==> src/rtl/bus_sequencer.sv <==
// Hardwired control FSM for the 16-bit single-bus datapath.
// Moore strobe decode; mdr_latch also follows mem_ready during read waits.
module bus_sequencer #(
  parameter int WAIT_LIMIT = 255,
  parameter int CNT_W      = 8
) (
  input  logic        clk,
  input  logic        reset,
  input  logic [15:0] ir,
  input  logic [2:0]  psw,
  input  logic        mem_ready,
  output logic [7:0]  reg_enable,
  output logic [7:0]  reg_latch,
  output logic        pc_enable,
  output logic        pc_latch,
  output logic        pc_inc,
  output logic        mar_latch,
  output logic        mdr_latch,
  output logic        mdr_enable,
  output logic        ir_latch,
  output logic        y_latch,
  output logic        z_latch,
  output logic        z_enable,
  output logic        mem_read,
  output logic        mem_write,
  output logic [2:0]  alu_control,
  output logic        halted,
  output logic        fault
);

  typedef enum logic [3:0] {
    S_FETCH0, S_FETCH1, S_FETCH2, S_DECODE,
    S_ALU1, S_ALU2, S_ALU3,
    S_LD1, S_LD2, S_LD3,
    S_ST1, S_ST2, S_ST3,
    S_BR1, S_HALT, S_FAULT
  } state_t;

  state_t           state_q, state_d;
  logic [CNT_W-1:0] cnt_q, cnt_d;

  logic [3:0] op;
  logic [2:0] rd, rs;
  logic [1:0] cond;
  logic       waiting, expired, taken;
  logic [2:0] alu_op;

  assign op   = ir[15:12];
  assign cond = ir[11:10];
  assign rd   = ir[10:8];
  assign rs   = ir[7:5];

  assign waiting = (state_q == S_FETCH1) ||
                   (state_q == S_LD2) ||
                   (state_q == S_ST3);
  assign expired = waiting && !mem_ready &&
                   (cnt_q == CNT_W'(WAIT_LIMIT - 1));

  always_comb begin
    taken = 1'b0;
    unique case (cond)
      2'b00: taken = 1'b1;
      2'b01: taken = psw[0];
      2'b10: taken = psw[1];
      2'b11: taken = !psw[0];
      default: taken = 1'b0;
    endcase
  end

  always_comb begin
    alu_op = 3'b000;
    unique case (op)
      4'd1:    alu_op = 3'b001;
      4'd2:    alu_op = 3'b011;
      4'd3:    alu_op = 3'b100;
      4'd4:    alu_op = 3'b101;
      4'd5:    alu_op = 3'b110;
      default: alu_op = 3'b000;
    endcase
  end

  always_ff @(posedge clk) begin
    if (reset) begin
      state_q <= S_FETCH0;
      cnt_q   <= '0;
    end else begin
      state_q <= state_d;
      cnt_q   <= cnt_d;
    end
  end

  // Counter idles at zero, so every wait state starts from a clean count.
  assign cnt_d = (waiting && !mem_ready) ? cnt_q + 1'b1 : '0;

  always_comb begin
    state_d = state_q;
    unique case (state_q)
      S_FETCH0: state_d = S_FETCH1;
      S_FETCH1: begin
        if (mem_ready)    state_d = S_FETCH2;
        else if (expired) state_d = S_FAULT;
      end
      S_FETCH2: state_d = S_DECODE;
      S_DECODE: begin
        unique case (1'b1)
          op < 4'd6:   state_d = S_ALU1;
          op == 4'd6:  state_d = S_LD1;
          op == 4'd7:  state_d = S_ST1;
          op == 4'd8:  state_d = taken ? S_BR1 : S_FETCH0;
          op == 4'd15: state_d = S_HALT;
          default:     state_d = S_FETCH0;
        endcase
      end
      S_ALU1: state_d = S_ALU2;
      S_ALU2: state_d = S_ALU3;
      S_ALU3: state_d = S_FETCH0;
      S_LD1:  state_d = S_LD2;
      S_LD2: begin
        if (mem_ready)    state_d = S_LD3;
        else if (expired) state_d = S_FAULT;
      end
      S_LD3:  state_d = S_FETCH0;
      S_ST1:  state_d = S_ST2;
      S_ST2:  state_d = S_ST3;
      S_ST3: begin
        if (mem_ready)    state_d = S_FETCH0;
        else if (expired) state_d = S_FAULT;
      end
      S_BR1:   state_d = S_FETCH0;
      S_HALT:  state_d = S_HALT;
      S_FAULT: state_d = S_FAULT;
      default: state_d = S_FETCH0;
    endcase
  end

  always_comb begin
    reg_enable  = '0;
    reg_latch   = '0;
    pc_enable   = 1'b0;
    pc_latch    = 1'b0;
    pc_inc      = 1'b0;
    mar_latch   = 1'b0;
    mdr_latch   = 1'b0;
    mdr_enable  = 1'b0;
    ir_latch    = 1'b0;
    y_latch     = 1'b0;
    z_latch     = 1'b0;
    z_enable    = 1'b0;
    mem_read    = 1'b0;
    mem_write   = 1'b0;
    alu_control = 3'b000;
    halted      = 1'b0;
    fault       = 1'b0;
    if (!reset) begin
      unique case (state_q)
        S_FETCH0: begin
          pc_enable = 1'b1;
          mar_latch = 1'b1;
        end
        S_FETCH1, S_LD2: begin
          mem_read  = 1'b1;
          mdr_latch = mem_ready;
        end
        S_FETCH2: begin
          mdr_enable = 1'b1;
          ir_latch   = 1'b1;
          pc_inc     = 1'b1;
        end
        S_ALU1: begin
          reg_enable = 8'b1 << rs;
          y_latch    = 1'b1;
        end
        S_ALU2: begin
          reg_enable  = 8'b1 << rd;
          z_latch     = 1'b1;
          alu_control = alu_op;
        end
        S_ALU3: begin
          z_enable  = 1'b1;
          reg_latch = 8'b1 << rd;
        end
        S_LD1, S_ST1: begin
          reg_enable = 8'b1 << rs;
          mar_latch  = 1'b1;
        end
        S_LD3: begin
          mdr_enable = 1'b1;
          reg_latch  = 8'b1 << rd;
        end
        S_ST2: begin
          reg_enable = 8'b1 << rd;
          mdr_latch  = 1'b1;
        end
        S_ST3: mem_write = 1'b1;
        S_BR1: begin
          reg_enable = 8'b1 << rs;
          pc_latch   = 1'b1;
        end
        S_HALT: halted = 1'b1;
        S_FAULT: begin
          halted = 1'b1;
          fault  = 1'b1;
        end
        default: ;
      endcase
    end
  end

endmodule

==> config.mk <==
export PLATFORM = ihp-sg13g2
export DESIGN_NAME = bus_sequencer
export DESIGN_NICKNAME = d
export VERILOG_FILES = /design/src/rtl/bus_sequencer.sv
export SDC_FILE = /design/constraint.sdc
export NUM_CORES = 1
export LEC_CHECK = 0
export BUFFER_PORTS_ARGS = -buffer_cell sg13g2_buf_2
export CAP_MARGIN = 15
export CORE_ASPECT_RATIO = 1.25
export CORE_UTILIZATION = 30
export CTS_CLUSTER_SIZE = 6
export DETAILED_ROUTE_END_ITERATION = 8
export PLACE_DENSITY = 0.55
export SKIP_LAST_GASP = 1
export SLEW_MARGIN = 15
export SYNTH_ARGS = -nofsm -noshare
export SYNTH_HDL_FRONTEND = slang
export SYNTH_SLANG_ARGS = --single-unit
==> constraint.sdc <==
create_clock -name clk -period 1.4 [get_ports clk]
set_clock_uncertainty 0.1 [all_clocks]
set_input_delay 0 -clock clk [delete_from_list [all_inputs] [get_ports clk]]
set_output_delay 0 -clock clk [all_outputs]
set_load 0.005 [all_outputs]
Word-level counts from Yosys, hierarchy flattened
Index checks and enable logic that the tools add are counted.

word-level totals
  bits in registers = 12
  bits in latches = 0
  bits in writable memories = 0
  memory bits (read-only) = 0
  bits of input ports = 22
  output and inout port bits = 33
  logic and storage cells = 93
  memories = 0

operators by class
  $add $sub $neg = 1
  multiply operators = 0
  divide/modulo/power cells = 0
  magnitude comparators = 1
  equality and inequality tests = 28
  shifts and indexed selects = 2
  multiplexer cells = 41
  bitwise gates (word level) = 1
  reduce and logical (&&, ||, !) cells = 17

operators by type and width
  operator                                                                       number
  4-bit case mux with 14 select lines                                            1
  4-bit == test (second input constant)                                          10
  4-bit by 3-bit == test with 1-bit output (second input constant)               8
  1-bit two-way mux                                                              25
  8-bit two-way mux                                                              3
  4-bit two-way mux                                                              5
  4-bit case mux with 5 select lines                                             1
  4-bit by 2-bit == test with 1-bit output (second input constant)               4
  8-bit case mux with 2 select lines                                             1
  1-bit by 3-bit << shifter with 8-bit output (first input constant)             2
  3-bit case mux with 5 select lines                                             1
  2-bit OR reduction                                                             6
  8-bit by 1-bit adder with 8-bit output (second input constant)                 1
  4-bit by 1-bit == test with 1-bit output (second input constant)               2
  8-bit == test (second input constant)                                          1
  3-bit two-way mux                                                              2
  3-bit OR reduction                                                             2
  2-bit == test (second input constant)                                          2
  4-bit logical NOT                                                              1
  4-bit by 3-bit less-than comparator with 1-bit output (second input constant)  1
  1-bit case mux with 4 select lines                                             1
  4-bit OR reduction                                                             1
  2-bit by 1-bit == test with 1-bit output (second input constant)               1
  1-bit logical AND                                                              2
  other kinds (5)                                                                7

Logic depth before layout (Yosys ltp)
Gate-level depths: netlist (run 1).

  depth after elaboration = 8
  gate-level depth with buffers = 7
  depth with buffers taken out = 5

Worst setup path before layout (run 1)
OpenSTA, ideal clock, no wires.

  path type = reg2reg
  start = reg cnt_q[2]
  end = reg state_q[2]
  setup time = 0.126 ns
  arrival time = 0.854 ns
  required time = 1.174 ns
  setup slack = 0.320 ns
  stages on the path, launching flop included = 6
  buffers on the path = 0
  path through = dfrbpq_1 -> and4_1 -> nand4_1 -> nor4_1 -> a221oi_1 -> a21oi_1

between the ends
  longest elaborated chain between the ends = 5
  elaborated cells between the ends (all ways) = 7
  classes of those cells = eq/ne (1); mux (5); reduce/logical (1)

ends and longest elaborated chain
  item                                     line  RTL
  from (decl)                              40    logic [CNT_W-1:0] cnt_q, cnt_d;
  from (signal assigned)                   88    cnt_q <= cnt_d;
  8-bit == test (*)                        57    (cnt_q == CNT_W'(WAIT_LIMIT - 1));
  1-bit logical AND (*)                    56    assign expired = waiting && !mem_ready &&
  4-bit two-way mux (*)                    -
  4-bit two-way mux (on tied branches)     -
  4-bit case mux with 14 select lines (*)  -
  to (signal assigned)                     87    state_q <= state_d;
  to (decl)                                39    state_t state_q, state_d;

Every way passes the cells marked *; elsewhere a longest branch is shown, timed or not.
A chain may end at the register's enable or synchronous reset.

Worst setup path in the final report (run 1)
  start = reg state_q[3]
  end = out reg_latch[0]

between the ends
  longest elaborated chain between the ends = 4
  elaborated cells between the ends (all ways) = 5
  classes of those cells = eq/ne (2); mux (2); reduce/logical (1)

ends and longest elaborated chain
  item                                                                       line  RTL
  4-bit by 3-bit == test with 1-bit output or 4-bit == test (tied branches)  155   unique case (state_q)
  2-bit OR reduction (no line) (*)                                           -
  8-bit two-way mux (*)                                                      -
  8-bit two-way mux (*)                                                      154   if (!reset) begin
  to (decl)                                                                  13    output logic [7:0] reg_latch,

Marked as above.

==> metrics.txt, run 1 <==
status completed; vias 1,558; core area 7830 um^2; reg-to-reg startpoint state_q[2]$_SDFF_PP0_; Yosys top cell area share 24.3%; cell area after synthesis 2410 um^2; Slew Limit Fails 0; vias in the first global route 1,537; Port Buffers 48; worst r2r dst cnt_q[7]$_SDFF_PP0_; overall power 846 uW; placed cell count 268; Max Clock Freq 763 MHz; clock sink count 12; Final Setup Violations 0; Well-Tap Cells 0; Final WS setup 0.0902 ns; CP required 1.30 ns; floorplan row count 26; hold path startpoint ir[12]; Leak Pwr 300 nW; H-tree depth 1; worst-case reg-to-reg path depth 6; Final ANT Viol Nets 0; Max-Cap Viols 0; RSZ-0062 raised after global routing yes; Final Cycle Share 93.6%; Worst slew margin 91.7%; final hold viol count 0; P&R area growth vs syn 26.1%; Final nets 300; Max VDD drop 2.35 mV; min Tclk post-route 1.31 ns; Finished Core Util 38.9%; Worst-Skew Late Latency 0.17 ns; top cells by area, synth dfrbpq_1, nor2_1, nand2_1; die width 115 um; final std cells w/o fill 276; Clock Path Buffers 2; antenna violations before repair 0; pwr/cell area 278 nW/um^2; Syn Inst Count 203; DRC viols 0; Hold Crit Depth 4; Die Area 15,600 um^2; Routed wire per std cell 20.1 um; max-fanout violation count 0; total iterations of the first detailed-routing run 4; Clock transition at path regs 0.04 ns; Ys Warns 1; gp weighted congestion 0.532; sequential element share of the synthesized area 24.3%; synthesis-stage register bit count 12; actual slew at the worst max-slew pin 0.208 ns; share of layout cells above drive strength 1 22.5%; critical path arrival 1.21 ns; FF-to-FF setup slack 0.16 ns; crit path max fanout 7; most used flip-flop cell after synthesis dfrbpq_1; CTS tree built; largest area contributor in the netlist dfrbpq_1; I/O pin cnt 55; CTS Root Cell buf_4; initial drt markers 104; first-pass GRT wire length 9070 um; Total Routing Usage GR 4.91%; Critical Path End Type primary output; dpl hpwl 4640 um; Routed WL 5550 um; Die Ht 135 um; hold endpoint state_q[0]$_SDFF_PP0_; cts hold-fix bufs 0; Synth Area per Inst 11.9 um^2; dpl ws 0.139 ns; min-delay worst type in2reg; vias per cell 5.64; commonest cells after routing, fill and taps aside buf_2, nor2_1, buf_1; grt total ovfl 0; critical path class reg2out; most common cell after layout, fill and taps aside buf_2; Yosys cell types 31; largest net degree at the start of global routing 9; Fin Setup TNS 0 ns; Setup crit start kind flip-flop; starting density of the core 30.8%; # diodes 0; Num CTS Buffers 3
## critical path, cell delays in order, from the launching register on
cell and delay [ns]:
dfrbpq_1 0.23, buf_1 0.14, nand2b_2 0.16, inv_1 0.05
a22oi_1 0.07, or3_1 0.19, nor3_1 0.10, buf_2 0.11
## through the flow
| step | cell area [um^2] | hold slack, ns |
|---|---|---|
| after global placement | 2930 | 0.0960 |
| after detailed placement | 2930 | 0.0944 |
| final | 3050 | 0.0339 |
| after CTS | 2970 | 0.0290 |
| after floorplan | 2490 | -0.0712 |
| after global routing | 3050 | 0.0481 |
## sequential cells by signal, indices dropped and copies added (netlist names)
signal   flops
cnt_q        8
state_q      4
## area by class of cell
type	instances	area, um^2
clock buffer	3	43.5
multi-input combinational	167	1640
inverter	8	45.4
sequential	12	590
timing repair buffer	74	639
tie	12	87.1
fill	565	4780
## cell families (layout without fill, tap and decap cells)
family	count (synthesis)	after routing	share of synthesized area [%]
AOI/OAI and AO/OA	41	41	17.0
xor gates and xnor gates	10	10	6.01
buffers and inverters	23	85	8.34
DFF	12	12	24.3
muxes	2	2	1.50
other	1	12	0.301
and+or+nand+nor	114	114	42.5
## where the power goes
part | total [mW] | internal [mW] | switching [mW]
registers | 0.489 | 0.476 | 0.0125
logic | 0.207 | 0.0897 | 0.118
clock network | 0.150 | 0.0789 | 0.0707
## worst max-delay path by stage
stage	start	endpoint	slack, ns	depth (start not counted)
3_5_place_dp	cnt_q[1]$_SDFF_PP0_	state_q[2]$_SDFF_PP0_	0.14	5
3_3_place_gp	cnt_q[1]$_SDFF_PP0_	state_q[2]$_SDFF_PP0_	0.18	5
6_report	state_q[3]$_SDFF_PP0_	reg_latch[0]	0.09	7
4_1_cts	state_q[1]$_SDFF_PP0_	reg_enable[7]	0.008	6
2_1_floorplan	cnt_q[2]$_SDFF_PP0_	state_q[2]$_SDFF_PP0_	0.32	5
5_1_grt	state_q[0]$_SDFF_PP0_	mar_latch	-0.01	8
## repair_timing
action | in CTS | in global routing
setup endpoints to repair | 4 | 15
resized for setup | 1 | 7
pin swaps | 0 | 1
setup buffers | 0 | 5
## per-layer routing
layer / global-route usage, % / vias to the layer above / wire (um)
Metal1: - / 850 / -
Metal2: 13.6 / 690 / 3080
Metal3: 7.10 / 18 / 2400
Metal4: 0 / 0 / 68
Metal5: 0 / - / 0
## cell usage after synthesis (3+ instances only)
cell type  instances
a21oi_1           13
a221oi_1           5
a22oi_1            5
and2_1             4
buf_1              7
buf_2              5
dfrbpq_1          12
inv_1              8
nand2_1           23
nand2b_1          11
nand3_1            6
nand4_1            3
nor2_1            26
nor2b_1           11
nor3_1            11
nor4_1             7
o21ai_1           17
or3_1              3
xnor2_1            5
xor2_1             5
No activity file was read; power rests on OpenSTA's default activity.
==> inputs of run 2 (changes only) <==
--- a/config.mk
+++ b/config.mk
@@ -8,6 +8,7 @@
 export BUFFER_PORTS_ARGS = -buffer_cell sg13g2_buf_2
 export CAP_MARGIN = 15
 export CORE_ASPECT_RATIO = 1.25
+export CORE_MARGIN = 18
 export CORE_UTILIZATION = 30
 export CTS_CLUSTER_SIZE = 6
 export DETAILED_ROUTE_END_ITERATION = 8
==> run 2 against run 1 <==
Against the previous run:
- critical path depth unchanged
- clock-buffer cell count unchanged
- non-clock buffer count fell by 5
- first-iteration DRC count is 35% lower
- sequential share of layout area is 0.25 points higher
- worst setup slack improved by 0.0050 ns
- largest cell class unchanged
- clock power is 3% lower
- critical path type unchanged
- die area up 1.6%
- combinational power fell by 2%
- hold slack got worse by 0.014 ns
- final area is 1.3% lower
==> metrics.txt, run 2 (synthesis gave the netlist of run 1 again) <==
Final WS setup 0.0952 ns (+0.00501 ns); placed cell count 267 (-0.37%); Num CTS Buffers 3 (unchanged); hold path startpoint ir[12]; FF-to-FF setup slack 0.12 ns (-0.04 ns); DRC viols 0 (unchanged); Final nets 295 (-1.7%); share of layout cells above drive strength 1 23.6% (+1.2 points); commonest cells after routing, fill and taps aside buf_2, nor2_1, nand2_1; reg-to-reg startpoint cnt_q[1]$_SDFF_PP0_; dpl hpwl 4790 um (+3.2%); pwr/cell area 278 nW/um^2 (+0.20%); Fin Setup TNS 0 ns (unchanged); Leak Pwr 306 nW (+1.8%); Fill cells 554 (-1.9%); final hold viol count 0 (unchanged); die width 116 um (+0.87%); CTS tree built; gp weighted congestion 0.537 (+0.94%); actual slew at the worst max-slew pin 0.240 ns (+0.0325 ns); Routed wire per std cell 21.1 um (+5.1%); min-delay worst type in2reg; final hold slack 0.0199 ns (-0.0140 ns); min Tclk post-route 1.30 ns (-0.00501 ns); H-tree depth 1 (unchanged); critical path class reg2out; Critical-path top delay cell dfrbpq_1; max-fanout violation count 0 (unchanged); max reg flops 8 (unchanged); CTS Root Cell buf_4; dpl ws 0.139 ns (+0.000499 ns); Port Buffers 48 (unchanged); I/O pin cnt 55 (unchanged); status completed; vias in the first global route 1,569 (+2.1%); Max-Cap Viols 0 (unchanged); Die Area 15,800 um^2 (+1.6%); worst-case reg-to-reg path depth 5 (-1); P&R area growth vs syn 24.6%; most common cell after layout, fill and taps aside buf_2; total iterations of the first detailed-routing run 4 (unchanged); Worst-Skew Late Latency 0.17 ns (about the same); Well-Tap Cells 0 (unchanged); critical path arrival 1.20 ns (about the same); worst r2r dst state_q[2]$_SDFF_PP0_; Hold Crit Depth 4 (unchanged); vias per cell 5.69 (+0.86%); Clock Path Buffers 2 (unchanged); CP required 1.30 ns (about the same); Max VDD drop 2.66 mV (+13%); Largest Register cnt_q; crit path max fanout 8 (+1); Finished Core Util 38.4% (-0.49 points); grt total ovfl 0 (unchanged); vias 1,543 (-0.96%); Max Clock Freq 766 MHz (+0.38%); first-pass GRT wire length 9400 um (+3.6%); Final Setup Violations 0 (unchanged); Final Cycle Share 93.2% (-0.36 points); Critical Path End Type primary output; Die Ht 136 um (+0.74%); antenna violations before repair 0 (unchanged); crit path cell chain buf_4 -> nor2_1 -> a22oi_1 -> nor4_2 -> nand3_1 -> o21ai_1 -> buf_2; Worst slew margin 90.4% (-1.3 points); starting density of the core 30.8% (unchanged); Total Routing Usage GR 5.05% (+0.13 points); biggest regs cnt_q: 8 flops, state_q: 4 flops; Routed WL 5730 um (+3.2%); Clock transition at path regs 0.04 ns (about the same); hold endpoint state_q[0]$_SDFF_PP0_; delay of the slowest cell on the worst path 0.23 ns (about the same); final std cells w/o fill 271 (-1.8%); core area 7830 um^2 (unchanged); cts hold-fix bufs 0 (unchanged); Setup crit start kind flip-flop; initial drt markers 68 (-35%); largest net degree at the start of global routing 9 (unchanged); Final ANT Viol Nets 0 (unchanged); clock sink count 12 (unchanged); # diodes 0 (unchanged); Slew Limit Fails 0 (unchanged); floorplan row count 26 (unchanged)
[run 2: changes by cell type in the layout (fill, tap and decap cells not counted)]
cell	change
nand2b_1	-1
buf_2	+2
nor3_1	+1
buf_1	-6
nand2_2	+1
nand2b_2	+1
nor3_2	-1
nand2_1	-1
buf_4	-1
[run 2: layout make-up]
cell class | instances | area [um^2] | area share (%)
inverters | 8 | 45.4 | 1.51
flip-flops and latches | 12 | 590 | 19.6
clock buffers | 3 | 43.5 | 1.45
multi-input cells | 167 | 1640 | 54.6
repair buffers | 69 | 599 | 19.9
tie cells | 12 | 87.1 | 2.90
[run 2: how the worst max path moves through the flow]
stage                          startpoint               endpoint  cells after the start
floorplan             cnt_q[2]$_SDFF_PP0_  state_q[2]$_SDFF_PP0_                      5
global placement      cnt_q[1]$_SDFF_PP0_  state_q[2]$_SDFF_PP0_                      5
detailed placement    cnt_q[1]$_SDFF_PP0_  state_q[2]$_SDFF_PP0_                      5
CTS                 state_q[1]$_SDFF_PP0_          reg_enable[2]                      7
global route        state_q[0]$_SDFF_PP0_          reg_enable[0]                      7
finish              state_q[3]$_SDFF_PP0_          reg_enable[7]                      7
[run 2: metal layers]
metal / wire length (um) / GRT usage, %
Metal2: 3240 / 14.8
Metal3: 2360 / 6.72
Metal4: 123 / 0
Metal5: 0 / 0
[run 2: through the flow]
stage | total power [mW] | instance area (um^2)
2_1_floorplan | 0.626 | 2490
4_1_cts | 0.839 | 2970
5_1_grt | 0.889 | 3010
3_5_place_dp | 0.691 | 2920
3_3_place_gp | 0.691 | 2920
6_report | 0.837 | 3010
[run 2: what timing repair did]
item / 4_1_cts / 5_1_grt
setup buffers: 0 / 1
pin swaps: 0 / 1
gates cloned: 0 / 0
resized for setup: 1 / 9
endpoints found under the hold margin: 0 / 0
setup endpoints to repair: 2 / 14
[run 2: worst max-delay path: cells and delay by family (launching register included)]
family	cells	cell delay (ns)
simple gates	3	0.41
flops	1	0.23
buf+inv	2	0.22
compound gates	2	0.16
[run 2: power breakdown]
| part | switching, mW | internal, mW | total, mW |
|---|---|---|---|
| Combinational | 0.116 | 0.0871 | 0.203 |
| Sequential | 0.0123 | 0.477 | 0.489 |
| Clock | 0.0662 | 0.0787 | 0.145 |
| Total | 0.194 | 0.643 | 0.837 |
==> inputs of run 3 (changes only) <==
--- a/config.mk
+++ b/config.mk
@@ -5,6 +5,7 @@
 export SDC_FILE = /design/constraint.sdc
 export NUM_CORES = 1
 export LEC_CHECK = 0
+export ABC_AREA = 1
 export BUFFER_PORTS_ARGS = -buffer_cell sg13g2_buf_2
 export CAP_MARGIN = 15
 export CORE_ASPECT_RATIO = 1.25
@@ -12,7 +13,8 @@
 export CORE_UTILIZATION = 30
 export CTS_CLUSTER_SIZE = 6
 export DETAILED_ROUTE_END_ITERATION = 8
-export PLACE_DENSITY = 0.55
+export MAX_ROUTING_LAYER = Metal4
+export PLACE_DENSITY = 0.56
 export SKIP_LAST_GASP = 1
 export SLEW_MARGIN = 15
 export SYNTH_ARGS = -nofsm -noshare
==> run 3 against run 2 <==
Against the previous run:
- die area down 4.0%
- combinational power fell by 23%
- synthesized area fell by 5.6%
==> metrics.txt, run 3 <==
status completed; Clock Path Buffers 2 (unchanged); commonest cells after routing, fill and taps aside buf_2, nor2_1, inv_1; Port Buffers 48 (unchanged); core area 7300 um^2 (-6.7%); Max Clock Freq 780 MHz (+1.7%); max-fanout violation count 0 (unchanged); Syn Inst Count 219 (+7.9%); Synth top cells by count nor2_1, inv_1, nand2_1; reg-to-reg startpoint state_q[0]$_SDFF_PP0_; most instantiated library cell after synthesis nor2_1; Num CTS Buffers 3 (unchanged); dpl hpwl 4770 um (-0.32%); actual slew at the worst max-slew pin 0.300 ns (+0.0604 ns); dpl ws 0.172 ns (+0.0324 ns); sequential element share of the synthesized area 25.8% (+1.5 points); Leak Pwr 278 nW (-9.0%); CTS tree built; Die Ht 133 um (-2.1%); antenna violations before repair 0 (unchanged); CP required 1.30 ns (about the same); Final Setup Violations 0 (unchanged); Final nets 313 (+6.1%); Register Area 593 um^2 (+0.62%); I/O pin cnt 55 (unchanged); Sequential Power Share 61.5% (+3.1 points); most used flip-flop cell after synthesis dfrbpq_1; max reg flops 8 (unchanged); die width 114 um (-2.0%); gp weighted congestion 0.602 (+12%); FF-to-FF setup slack 0.17 ns (+0.05 ns); Final Cycle Share 91.6% (-1.6 points); synthesis-stage register bit count 12 (unchanged); worst r2r dst state_q[2]$_SDFF_PP0_; Comb pwr share 19.7% (-4.5 points); Fin Setup TNS 0 ns (unchanged); Finished Cell Area 2920 um^2 (-3.0%); Worst-Skew Late Latency 0.17 ns (about the same); clock sink count 12 (unchanged); H-tree depth 1 (unchanged); DRC viols 0 (unchanged); largest area contributor in the netlist dfrbpq_1; starting density of the core 31.2% (+0.37 points); largest net degree at the start of global routing 9 (unchanged); initial drt markers 74 (+8.8%); Net Switching 179 uW (-8.0%); internal power 619 uW (-3.6%); min-delay worst type in2reg; grt total ovfl 0 (unchanged); critical path arrival 1.18 ns (-0.02 ns); Die Area 15,200 um^2 (-4.0%); area of the multi-input gates 1470 um^2 (-11%); # diodes 0 (unchanged); min Tclk post-route 1.28 ns (-0.0223 ns); floorplan row count 25 (-3.8%); RSZ-0062 raised after global routing no; cts hold-fix bufs 0 (unchanged); most common cell after layout, fill and taps aside buf_2; Critical path destination reg_enable[1]; CTS Root Cell buf_4; worst-case reg-to-reg path depth 9 (+4); total iterations of the first detailed-routing run 4 (unchanged); Sw Ratio 22.4% (-0.82 points); hold path startpoint mem_ready; vias 1,529 (-0.91%); Routed WL 5590 um (-2.4%); critical path class reg2out; final hold viol count 0 (unchanged); biggest regs cnt_q: 8 flops, state_q: 4 flops; Final ANT Viol Nets 0 (unchanged); Critical Path End Type primary output; Well-Tap Cells 0 (unchanged); Yosys cell types 27 (-13%); Ys Warns 1 (unchanged); Setup crit start kind flip-flop; Worst slew margin 88.0% (-2.4 points); Synth Area per Inst 10.4 um^2 (-13%); vias in the first global route 1,517 (-3.3%); DP Area 2810 um^2 (-3.9%); Largest Register cnt_q; P&R area growth vs syn 28.1%; crit path from state_q[0]$_SDFF_PP0_; pwr/cell area 274 nW/um^2 (-1.7%); Max-Cap Viols 0 (unchanged); Routed wire per std cell 19.3 um (-8.5%); Clk network pwr share 18.8% (+1.5 points); top cells by area, synth dfrbpq_1, nor2_1, nand2_1; Max VDD drop 4.97 mV (+87%); Clock transition at path regs 0.04 ns (about the same); Fill cells 511 (-7.8%); share of layout cells above drive strength 1 25.3% (+1.6 points); first-pass GRT wire length 8520 um (-9.3%); vias per cell 5.29 (-7.1%); Slew Limit Fails 0 (unchanged); Final WS setup 0.117 ns (+0.0223 ns); Total Routing Usage GR 6.72% (+1.7 points); cell area after synthesis 2280 um^2 (-5.6%); Yosys top cell area share 25.8% (+1.5 points); crit path max fanout 6 (-2)
run 3: cell types whose count changed after synthesis, sizes merged, moves of 5 or more:
| cell | delta |
|---|---|
| nand2 | +13 |
| nor2b | -5 |
| nor2 | +25 |
| nand3 | +10 |
| inv | +27 |
| o21ai | -5 |
| nand4 | +7 |
| buf | -10 |
| nor4 | -9 |
| nand2b | -7 |
run 3: metrics by stage:
| stage | hold WS (ns) | utilization [%] | std cells | power [mW] |
|---|---|---|---|---|
| 3_3_place_gp | 0.154 | 38.5 | 280 | 0.641 |
| 3_5_place_dp | 0.145 | 38.5 | 280 | 0.642 |
| 2_1_floorplan | -0.0692 | - | 230 | 0.583 |
| 4_1_cts | 0.0175 | 39.2 | 283 | 0.795 |
| 6_report | 0.0215 | 40.0 | 289 | 0.799 |
| 5_1_grt | 0.0408 | 40.0 | 289 | 0.836 |
run 3: kinds of logic (layout without fill, tap and decap cells):
group                     Yosys count  count (layout)  share of synthesized area (%)
DFF                                12              12                           25.8
other                               1              12                          0.318
AOI/OAI and AO/OA                  27              27                           11.6
buffers and inverters              40              99                           10.3
and+or+nand+nor                   137             137                           50.7
xor gates and xnor gates            2               2                           1.27
run 3: power groups by stage:
stage	Clock, mW	Sequential [mW]	Combinational (mW)
detailed placement	0	0.494	0.148
finish	0.150	0.491	0.157
floorplan	0	0.491	0.0914
CTS	0.157	0.488	0.150
global placement	0	0.494	0.147
global route	0.166	0.491	0.179
run 3: layout make-up:
type                            count  share of cell area, %
Clock buffer                        3                   1.49
Inverter                           35                   6.77
Multi-Input combinational cell    166                   50.3
Sequential cell                    12                   20.3
Tie cell                           12                   2.98
Timing Repair Buffer               61                   18.1
run 3: critical path, stage by stage (launching register included):
cell      delay [ns]
dfrbpq_2        0.23
nor2_2          0.10
inv_1           0.06
nor2_2          0.09
inv_1           0.05
nand3_1         0.05
nor2b_2         0.14
nand4_1         0.12
o21ai_1         0.07
buf_2           0.10
run 3: worst min-delay path by stage:
stage	cells after the start	slack [ns]	end
after floorplan	1	-0.07	mem_read
after global placement	4	0.15	reg_enable[7]
after detailed placement	4	0.14	mdr_latch
after CTS	4	0.02	state_q[0]$_SDFF_PP0_
after global routing	3	0.04	state_q[2]$_SDFF_PP0_
final	4	0.02	state_q[0]$_SDFF_PP0_
run 3: repair_timing:
action,CTS,global route
endpoints found under the setup margin,5,9
gates resized for setup,2,5
hold endpoints to repair,0,0
setup buffers,0,6
cloned,0,0
pin swaps,0,2
run 3: routing by layer:
layer,up-vias,track usage [%],wire (um)
Metal3,23,7.57,2500
Metal5,-,-,0
Metal4,0,0,94
Metal2,663,12.4,2990
Metal1,843,-,-
